===== config.mk =====
export PLATFORM = ihp-sg13g2
export DESIGN_NAME = aes128_host_if
export DESIGN_NICKNAME = d
export VERILOG_FILES = /design/src/rtl/aes128_host_if.sv
export SDC_FILE = /design/constraint.sdc
export NUM_CORES = 1
export LEC_CHECK = 0
export BUFFER_PORTS_ARGS = -buffer_cell sg13g2_buf_1
export CORE_ASPECT_RATIO = 0.8
export CORE_UTILIZATION = 45
export DETAILED_ROUTE_END_ITERATION = 10
export GPL_TIMING_DRIVEN = 0
export HOLD_SLACK_MARGIN = 0.08
export PLACE_DENSITY = 0.69
export SLEW_MARGIN = 5
export SYNTH_ARGS = -nofsm -noshare
export SYNTH_HDL_FRONTEND = slang
export SYNTH_SLANG_ARGS = --single-unit
export TNS_END_PERCENT = 100

===== constraint.sdc =====
create_clock -name clk -period 3.6 [get_ports clk]
set_input_delay 0.18 -clock clk [delete_from_list [all_inputs] [get_ports clk]]
set_output_delay 0.18 -clock clk [all_outputs]
set_load 0.03 [all_outputs]

===== src/rtl/aes128_host_if.sv =====
// aes128_host_if
// Byte-stream front end for an AES-128 core. A command byte, an optional
// 16-byte key and a 16-byte block arrive on a valid/ready byte stream. The
// block drives the core inputs and waits a fixed latency. It then returns
// the core result as 16 bytes on a transmit valid/ready stream.
// All multi-byte values are big-endian: the first byte on the wire is [127:120].
module aes128_host_if #(
    parameter int unsigned CORE_LATENCY = 11
) (
    input  logic         clk,
    input  logic         reset,
    input  logic         rx_valid,
    input  logic [7:0]   rx_data,
    output logic         rx_ready,
    output logic         tx_valid,
    output logic [7:0]   tx_data,
    input  logic         tx_ready,
    output logic         core_mode,
    output logic [127:0] core_key,
    output logic [127:0] core_in,
    input  logic [127:0] core_out,
    output logic         busy
);

    typedef enum logic [2:0] {
        IDLE = 3'd0,
        KEY  = 3'd1,
        MSG  = 3'd2,
        WAIT = 3'd3,
        SEND = 3'd4
    } state_t;

    // The counter runs CORE_LATENCY-1 down to 0, so the capture edge lands
    // exactly CORE_LATENCY edges after core_in is updated.
    localparam logic [7:0] WAIT_LOAD = 8'(CORE_LATENCY - 1);

    state_t         state_reg;
    state_t         state_next;

    logic           rx_ready_reg;
    logic           tx_valid_reg;
    logic [3:0]     rx_count_reg;
    logic [3:0]     tx_count_reg;
    logic [7:0]     wait_count_reg;
    logic [127:0]   asm_reg;
    logic [127:0]   shift_reg;
    logic           core_mode_reg;
    logic [127:0]   core_key_reg;
    logic [127:0]   core_in_reg;

    logic           rx_fire;
    logic           tx_fire;
    logic [127:0]   asm_shift;
    logic [127:0]   tx_shift;

    // FSM strobes produced by the next-state process
    logic           mode_load;
    logic           key_commit;
    logic           msg_commit;
    logic           out_capture;
    logic           rx_shift_en;
    logic           rx_phase_now;
    logic           rx_phase_next;

    assign rx_fire = rx_valid && rx_ready_reg;
    assign tx_fire = tx_valid_reg && tx_ready;

    // Byte-lane wiring: the assembly register shifts in at the bottom, the
    // transmit register shifts out at the top.
    genvar gi;
    generate
        for (gi = 0; gi < 15; gi++) begin : g_lane
            assign asm_shift[8*gi+15 -: 8] = asm_reg[8*gi+7 -: 8];
            assign tx_shift[8*gi+15 -: 8]  = shift_reg[8*gi+7 -: 8];
        end
    endgenerate
    assign asm_shift[7:0] = rx_data;
    assign tx_shift[7:0]  = 8'h00;

    // State register
    always_ff @(posedge clk or negedge reset) begin
        if (!reset) begin
            state_reg <= IDLE;
        end else begin
            state_reg <= state_next;
        end
    end

    // Next-state logic and per-cycle strobes
    always_comb begin
        state_next  = state_reg;
        mode_load   = 1'b0;
        key_commit  = 1'b0;
        msg_commit  = 1'b0;
        out_capture = 1'b0;
        rx_shift_en = 1'b0;
        case (state_reg)
            IDLE: begin
                if (rx_fire) begin
                    mode_load  = 1'b1;
                    state_next = rx_data[1] ? KEY : MSG;
                end
            end
            KEY: begin
                if (rx_fire) begin
                    rx_shift_en = 1'b1;
                    if (rx_count_reg == 4'd15) begin
                        key_commit = 1'b1;
                        state_next = MSG;
                    end
                end
            end
            MSG: begin
                if (rx_fire) begin
                    rx_shift_en = 1'b1;
                    if (rx_count_reg == 4'd15) begin
                        msg_commit = 1'b1;
                        state_next = WAIT;
                    end
                end
            end
            WAIT: begin
                if (wait_count_reg == 8'd0) begin
                    out_capture = 1'b1;
                    state_next  = SEND;
                end
            end
            SEND: begin
                if (tx_fire && (tx_count_reg == 4'd15)) begin
                    state_next = IDLE;
                end
            end
            default: begin
                state_next = IDLE;
            end
        endcase
    end

    // rx_ready is granted only while both the current and the next state
    // accept bytes: it drops on the edge taking the last MSG byte, and
    // returns one cycle after SEND hands back to IDLE (and one edge after reset).
    assign rx_phase_now  = (state_reg == IDLE) || (state_reg == KEY) || (state_reg == MSG);
    assign rx_phase_next = (state_next == IDLE) || (state_next == KEY) || (state_next == MSG);

    // Handshake flags
    always_ff @(posedge clk or negedge reset) begin
        if (!reset) begin
            rx_ready_reg <= 1'b0;
            tx_valid_reg <= 1'b0;
        end else begin
            rx_ready_reg <= rx_phase_now && rx_phase_next;
            tx_valid_reg <= (state_next == SEND);
        end
    end

    // Receive byte counter and assembly register
    always_ff @(posedge clk or negedge reset) begin
        if (!reset) begin
            rx_count_reg <= 4'd0;
            asm_reg      <= '0;
        end else if (rx_shift_en) begin
            rx_count_reg <= rx_count_reg + 4'd1;
            asm_reg      <= asm_shift;
        end
    end

    // Core-facing registers: only ever written with complete values
    always_ff @(posedge clk or negedge reset) begin
        if (!reset) begin
            core_mode_reg <= 1'b0;
            core_key_reg  <= '0;
            core_in_reg   <= '0;
        end else begin
            if (mode_load) begin
                core_mode_reg <= rx_data[0];
            end
            if (key_commit) begin
                core_key_reg <= asm_shift;
            end
            if (msg_commit) begin
                core_in_reg <= asm_shift;
            end
        end
    end

    // Core latency counter
    always_ff @(posedge clk or negedge reset) begin
        if (!reset) begin
            wait_count_reg <= 8'd0;
        end else if (msg_commit) begin
            wait_count_reg <= WAIT_LOAD;
        end else if ((state_reg == WAIT) && (wait_count_reg != 8'd0)) begin
            wait_count_reg <= wait_count_reg - 8'd1;
        end
    end

    // Transmit shift register and byte counter
    always_ff @(posedge clk or negedge reset) begin
        if (!reset) begin
            shift_reg    <= '0;
            tx_count_reg <= 4'd0;
        end else if (out_capture) begin
            shift_reg    <= core_out;
            tx_count_reg <= 4'd0;
        end else if ((state_reg == SEND) && tx_fire) begin
            shift_reg    <= tx_shift;
            tx_count_reg <= tx_count_reg + 4'd1;
        end
    end

    assign rx_ready  = rx_ready_reg;
    assign tx_valid  = tx_valid_reg;
    assign tx_data   = shift_reg[127:120];
    assign core_mode = core_mode_reg;
    assign core_key  = core_key_reg;
    assign core_in   = core_in_reg;
    assign busy      = (state_reg != IDLE);

endmodule


==> results of run 1 <==
metrics by stage:
step / worst slack, ps / hold slack (ps) / cell area, µm² / cells
after floorplan: 2370 / 256 / 38600 / 1482
after global placement: -8910 / 267 / 41500 / 1889
after detailed placement: 1320 / 278 / 42800 / 2068
after CTS: 1310 / 98.0 / 49500 / 2300
after global routing: 1150 / 116 / 49500 / 2300
final: 1350 / 139 / 49500 / 2300
layout by cell type, fill, tap and decap left out, types with 3 or more instances in the layout:
| cell type | count |
|---|---|
| a21oi_1 | 9 |
| a22oi_1 | 120 |
| and3_1 | 5 |
| buf_1 | 615 |
| buf_16 | 108 |
| buf_2 | 21 |
| buf_4 | 13 |
| buf_8 | 32 |
| dfrbpq_1 | 525 |
| dlygate4sd3_1 | 134 |
| inv_1 | 131 |
| mux2_1 | 376 |
| mux2_2 | 5 |
| nand2_1 | 6 |
| nand2b_1 | 3 |
| nand3_1 | 14 |
| nand4_1 | 3 |
| nor2_1 | 10 |
| nor3_1 | 4 |
| nor4_1 | 6 |
| o21ai_1 | 135 |
| or4_1 | 3 |
| xnor2_1 | 5 |
| xor2_1 | 4 |
layout make-up:
type                            instances  area, µm²
Timing Repair Buffer                  720       6440
Clock buffer                           98       4420
Sequential cell                       525      25700
Multi-Input combinational cell        721      10300
Inverter                              131        713
Buffer                                105       1820
Fill cell                            3912      34600
worst register-to-register path, stage by stage, from the launching register on:
cell	delay, ps
dfrbpq_1	220
nand4_1	270
nor3_2	160
and3_1	180
buf_8	100
buf_16	70
buf_1	450
buf_16	210
buf_1	260
mux2_1	220
routing by layer:
| metal | vias to the layer above | part of all wire (%) | GRT usage, % |
|---|---|---|---|
| Metal1 | 7282 | - | - |
| Metal2 | 7179 | 51 | 25.5 |
| Metal3 | 443 | 44 | 17.1 |
| Metal4 | 0 | 4.6 | 0.835 |
| Metal5 | - | 0 | 0 |
cells by family (layout without fill, tap and decap cells):
group	Yosys count	in the layout	share of synthesized area, %
compound gates	265	265	6.79
xor+xnor	9	9	0.339
buf+inv	236	1054	6.56
flops	525	525	66.7
mux	381	381	17.9
simple gates	66	66	1.72
Yosys cell counts (all sizes together):
library cell  instances  share of area, %
o21ai               135               3.2
nor2b                 1             0.024
mux2                381                18
buf                 105               4.7
xor2                  4              0.15
nand2                 8              0.17
a21o                  1             0.033
a21oi                 9              0.21
nand3b                1             0.033
a22oi               120               3.4
inv                 131               1.8
or3                   2             0.066
or2                   2             0.047
nor4                  7              0.23
nand4                 3             0.085
nor2                 11              0.22
or4                   3              0.11
dfrbpq              525                67
nor3                  5              0.14
nand2b                3             0.071
and4                  1             0.038
xnor2                 5              0.19
nand3                14              0.33
and3                  5              0.16
what timing repair did:
item	in CTS	in global routing
setup endpoints to repair	0	0
hold buffers	134	0
hold endpoints to repair	145	0
power breakdown:
group,internal (µW),switching [µW],total (µW)
Combinational,691,594,1290
Clock,3930,1840,5770
Sequential,8880,458,9340
how the worst max path moves through the flow:
stage                     from            end  slack [ps]
3_5_place_dp   rx_count_reg[0]   core_key[63]        1320
5_1_grt        rx_count_reg[0]   core_key[58]        1150
2_1_floorplan  rx_count_reg[0]   core_key[26]        2370
6_report       rx_count_reg[0]   core_key[58]        1350
3_3_place_gp             reset  shift_reg[92]       -8910
4_1_cts        rx_count_reg[0]   core_key[63]        1310
==> flow_metrics.py, run 1 <==
metrics = {
    "run_status": {
        "status": "complete, but fails checks",
        "violations": "max-fanout violations",
    },
    "detailed_routing": {
        "routed_via_density": 6.48,
        "metal3WireLength_mm": 39.1,
        "drt_first_pass_iters": 5,
        "routedLengthmetal2_mm": 45.3,
        "drtIter0Drc": 904,
        "wl_per_cell_um": 38.4,
        "antenna_left": 0,
        "wl_metal4_mm": 4.07,
        "totalWireLength_mm": 88.4,
        "num_vias": 14904,
        "drc": 0,
    },
    "global_route": {
        "grt_pass1_vias": 16069,
        "grt_use_total_pct": 10.6,
        "antenna_found_initial": 0,
        "grt_max_degree": 17,
        "grt_pass1_wl_mm": 131,
        "overflow": 0,
    },
    "sta": {
        "layout_worst_path_cycle_share_pct": 62.6,
        "fmax_mhz": 444,
        "rsz0062_at_grt": "false",
        "report.final.hold_viol_count": 0,
        "slew_violations": 0,
        "finalSetupTns_ps": 0,
        "fin_crit_ps": 2250,
        "fanout_violations": 1,
        "worst_pin_slew_ps": 580,
        "clock_skew_ps": 7.09,
        "setup_viol": 0,
        "max-slew-margin-rel_pct": 76.9,
    },
    "clocking": {
        "clkTransAtPathRegs_ps": 30,
        "post-cts-setup-buffers": 0,
        "cts_buffer_depth": 3,
        "cts_root_buffer": "buf_16",
        "clock_sink_count": 525,
        "cts_tree": "done",
        "h-tree-depth": 4,
        "ctsResizeCount": 0,
        "clkLatencyLatePin_ps": 330,
        "cts_buffers": 83,
    },
    "place": {
        "dpl.hpwl_mm": 66.2,
        "portBuffers": 407,
        "gp_congestion": 0.550,
    },
    "synth": {
        "syn_nets": 1622,
        "ys_warn_count": 1,
        "syn_area_per_cell_um2": 26.0,
        "netlist_area_mm2": 0.0386,
        "synth_cell_type_count": 33,
        "postSynthCellCount": 1482,
        "yosysSeqAreaShare_pct": 66.7,
        "ys_ff_latch": 525,
    },
    "power": {
        "p_leak_uw": 2.60,
        "peakVddDrop_mv": 8.14,
        "p_total_uw": 16400,
        "powerDensity_mw_per_mm2": 331,
    },
    "worst_setup_path": {
        "r2r_start": "rx_count_reg[0]",
        "critPathCaptureType": "flip-flop",
        "r2r-end": "core_key[58]",
        "worstPathMaxFanout": 8,
        "reg2reg_slack_ps": 1350,
        "cp_top_family": "buffers and inverters",
        "worstPathRequired_ps": 3800,
        "worstRegToRegCells": 9,
        "slowest_delay_ps": 450,
        "startpoint_type": "flip-flop",
        "worstSetupPathType": "reg -> reg",
        "crit_slowest_cell": "buf_1",
        "worstPathArrival_ps": 2460,
        "crit_cells": 9,
        "critPathBufInv": 5,
        "path_cells": "nand4_1 > nor3_2 > and3_1 > buf_8 > buf_16 > buf_1 > buf_16 > buf_1 > mux2_1",
    },
    "layout": {
        "final_util_pct": 58.9,
        "drive_above_1_share_pct": 8.00,
        "diodes": 0,
        "final_nets": 2427,
        "area_delta_synth_final_pct": 28.2,
    },
    "die": {
        "die_h_um": 297,
        "die_x_um": 362,
        "core_area_mm2": 0.0840,
        "die_area_mm2": 0.108,
        "initial_core_util_pct": 45.9,
        "rows": 68,
        "pin_count": 408,
        "taps": 0,
    },
    "min_path": {
        "hold_class": "in -> reg",
        "hold_path_end": "state_reg[0]",
        "hold_path_depth": 3,
        "worstHoldStart": "rx_data[1]",
    },
    "flow_run": {
        "max-cap-violations": 0,
    },
}
(Power assumes the default switching activity.)
==> run 2: changes to the inputs <==
--- a/config.mk
+++ b/config.mk
@@ -11,7 +11,7 @@
 export DETAILED_ROUTE_END_ITERATION = 10
 export GPL_TIMING_DRIVEN = 0
 export HOLD_SLACK_MARGIN = 0.08
-export PLACE_DENSITY = 0.69
+export PLACE_DENSITY = 0.71
 export SLEW_MARGIN = 5
 export SYNTH_ARGS = -nofsm -noshare
 export SYNTH_HDL_FRONTEND = slang
==> constraint.sdc (replaced) <==
create_clock -name clk -period 2 [get_ports clk]
set_input_delay 0.1 -clock clk [delete_from_list [all_inputs] [get_ports clk]]
set_output_delay 0.1 -clock clk [all_outputs]
set_load 0.03 [all_outputs]
==> run 2 against run 1 <==
Against the previous run: largest power group unchanged; fmax rose by 21%; highest routed layer is now Metal5; utilization up 0.15 points; critical path type unchanged; the flow still finishes with violations (max-fanout violations); routed wire length is 2.3% higher; critical endpoint is now shift_reg[113]; non-clock buffer count grew 7; clock power grew 80%.
==> flow_metrics.py, run 2 (synthesis gave the netlist of run 1 again) <==
metrics = {
    "power": {
        "powerDensity_mw_per_mm2": 595,
        "peakVddDrop_mv": 12.1,
        "p_leak_uw": 2.61,
    },
    "sta": {
        "fin_crit_ps": 1860,
        "layout_worst_path_cycle_share_pct": 93.1,
        "finalSetupTns_ps": 0,
        "max-slew-margin-rel_pct": 87.1,
        "fanout_violations": 1,
        "fmax_mhz": 537,
        "worst_pin_slew_ps": 322,
        "slew_violations": 0,
        "clock_skew_ps": 9.95,
        "layout_setup_ws_ps": 139,
        "report.final.hold_viol_count": 0,
        "rsz0062_at_grt": "false",
        "setup_viol": 0,
    },
    "worst_setup_path": {
        "reg2reg_slack_ps": 140,
        "worstPathRequired_ps": 2180,
        "crit_slowest_cell": "buf_1",
        "critPathCaptureType": "flip-flop",
        "slowest_delay_ps": 250,
        "path_cells": "buf_2 > buf_2 > buf_1 > and3_1 > buf_2 > buf_2 > buf_1 > buf_1 > buf_1 > a22oi_1 > o21ai_1",
        "worstPathMaxFanout": 8,
        "startpoint_type": "flip-flop",
        "worstPathArrival_ps": 2040,
        "worstSetupPathType": "reg -> reg",
    },
    "die": {
        "die_x_um": 362,
        "pin_count": 408,
        "core_area_mm2": 0.0840,
        "die_area_mm2": 0.108,
        "die_h_um": 297,
        "rows": 68,
        "initial_core_util_pct": 45.9,
        "taps": 0,
    },
    "clocking": {
        "clock_sink_count": 525,
        "clkLatencyLatePin_ps": 330,
        "h-tree-depth": 4,
        "cts_tree": "done",
        "cts_buffers": 83,
        "cts_root_buffer": "buf_16",
        "clkTransAtPathRegs_ps": 20,
        "cts_buffer_depth": 3,
    },
    "detailed_routing": {
        "top_layer": "Metal5",
        "metal3WireLength_mm": 38.7,
        "routed_via_density": 6.56,
        "totalWireLength_mm": 90.5,
        "routedLengthmetal2_mm": 46.2,
        "num_vias": 15135,
        "antenna_left": 0,
        "wl_metal4_mm": 5.52,
        "drc": 0,
        "wl_per_cell_um": 39.2,
        "drtIter0Drc": 1120,
        "drt_first_pass_iters": 5,
    },
    "layout": {
        "layout_common_cells": "buf_1 (603), dfrbpq_1 (525), mux2_1 (376)",
        "mostFrequentLayoutCell": "buf_1",
        "diodes": 0,
        "fin_area_mm2": 0.0496,
        "area_delta_synth_final_pct": 28.5,
        "final_nets": 2434,
        "drive_above_1_share_pct": 8.67,
        "final_cells": 2307,
    },
    "run_status": {
        "status": "complete, but fails checks",
        "violations": "max-fanout violations",
    },
    "place": {
        "dpl_cell_area_mm2": 0.0429,
        "dpl.cell_count": 2070,
        "portBuffers": 407,
        "dpl.hpwl_mm": 66.6,
        "pre_cts_ws_ps": -333,
        "gp_congestion": 0.551,
    },
    "global_route": {
        "antenna_found_initial": 0,
        "overflow": 0,
        "grt_pass1_wl_mm": 133,
        "grt_pass1_vias": 16264,
        "grt_max_degree": 17,
        "grt_use_total_pct": 10.9,
    },
    "min_path": {
        "hold_class": "in -> reg",
    },
    "flow_run": {
        "max-cap-violations": 0,
    },
}
==> run 2: cell count changes in the layout (fill, tap and decap cells not counted), sizes merged <==
cell | previous run | this run
buf | 789 | 793
dlygate4sd3 | 134 | 137
==> run 2: path summary, 6_finish.rpt <==
path	startpoint	depth (start not counted)	end
setup / recovery	state_reg[2]	11	shift_reg[113]
hold / removal	rx_valid	5	wait_count_reg[3]
setup reg to reg	state_reg[2]	11	shift_reg[113]
hold reg to reg	rx_count_reg[3]	1	rx_count_reg[3]
max in group asynchronous	reset	6	asm_reg[116]
min in group asynchronous	reset	3	wait_count_reg[7]
==> run 2: worst max-delay path, delay by kind of cell, from the launching register on <==
family | cells | cell delay (ps)
AND/OR/NAND/NOR | 1 | 150
buffers and inverters | 8 | 1190
AO/OA/AOI/OAI | 2 | 190
flip-flops | 1 | 180
==> run 2: cell type report <==
cell class              count  area, µm²
clock buffers              98       4420
repair buffers            727       6560
plain buffers             105       1820
fillers                  3838      34400
inverters                 131        713
flip-flops and latches    525      25700
multi-input cells         721      10300
==> run 2: through the flow <==
stage / hold WS (ps) / utilization [%] / total power [µW]
after floorplan: 196 / - / 18000
after global placement: 266 / 49.4 / 19500
after detailed placement: 273 / 51.0 / 19100
after CTS: 99.7 / 59.0 / 29600
after global routing: 116 / 59.0 / 30300
final: 148 / 59.0 / 29500
==> run 2: metal layers <==
| layer | track usage [%] | vias up |
|---|---|---|
| Metal4 | 1.45 | 4 |
| Metal3 | 16.9 | 559 |
| Metal1 | - | 7285 |
| Metal5 | 0 | - |
| Metal2 | 26.1 | 7287 |
==> run 2: what timing repair did <==
item                       CTS  global route
hold buffers               137             0
setup endpoints to repair  182           161
pin swaps                    1             1
gates resized for setup      5            12
hold endpoints to repair   157             0
setup buffers                2             0
==> run 2: report_power, final <==
part	switching (µW)	internal, µW	total [µW]
logic	1080	1250	2330
registers	850	16000	16800
clock network	3280	7070	10400
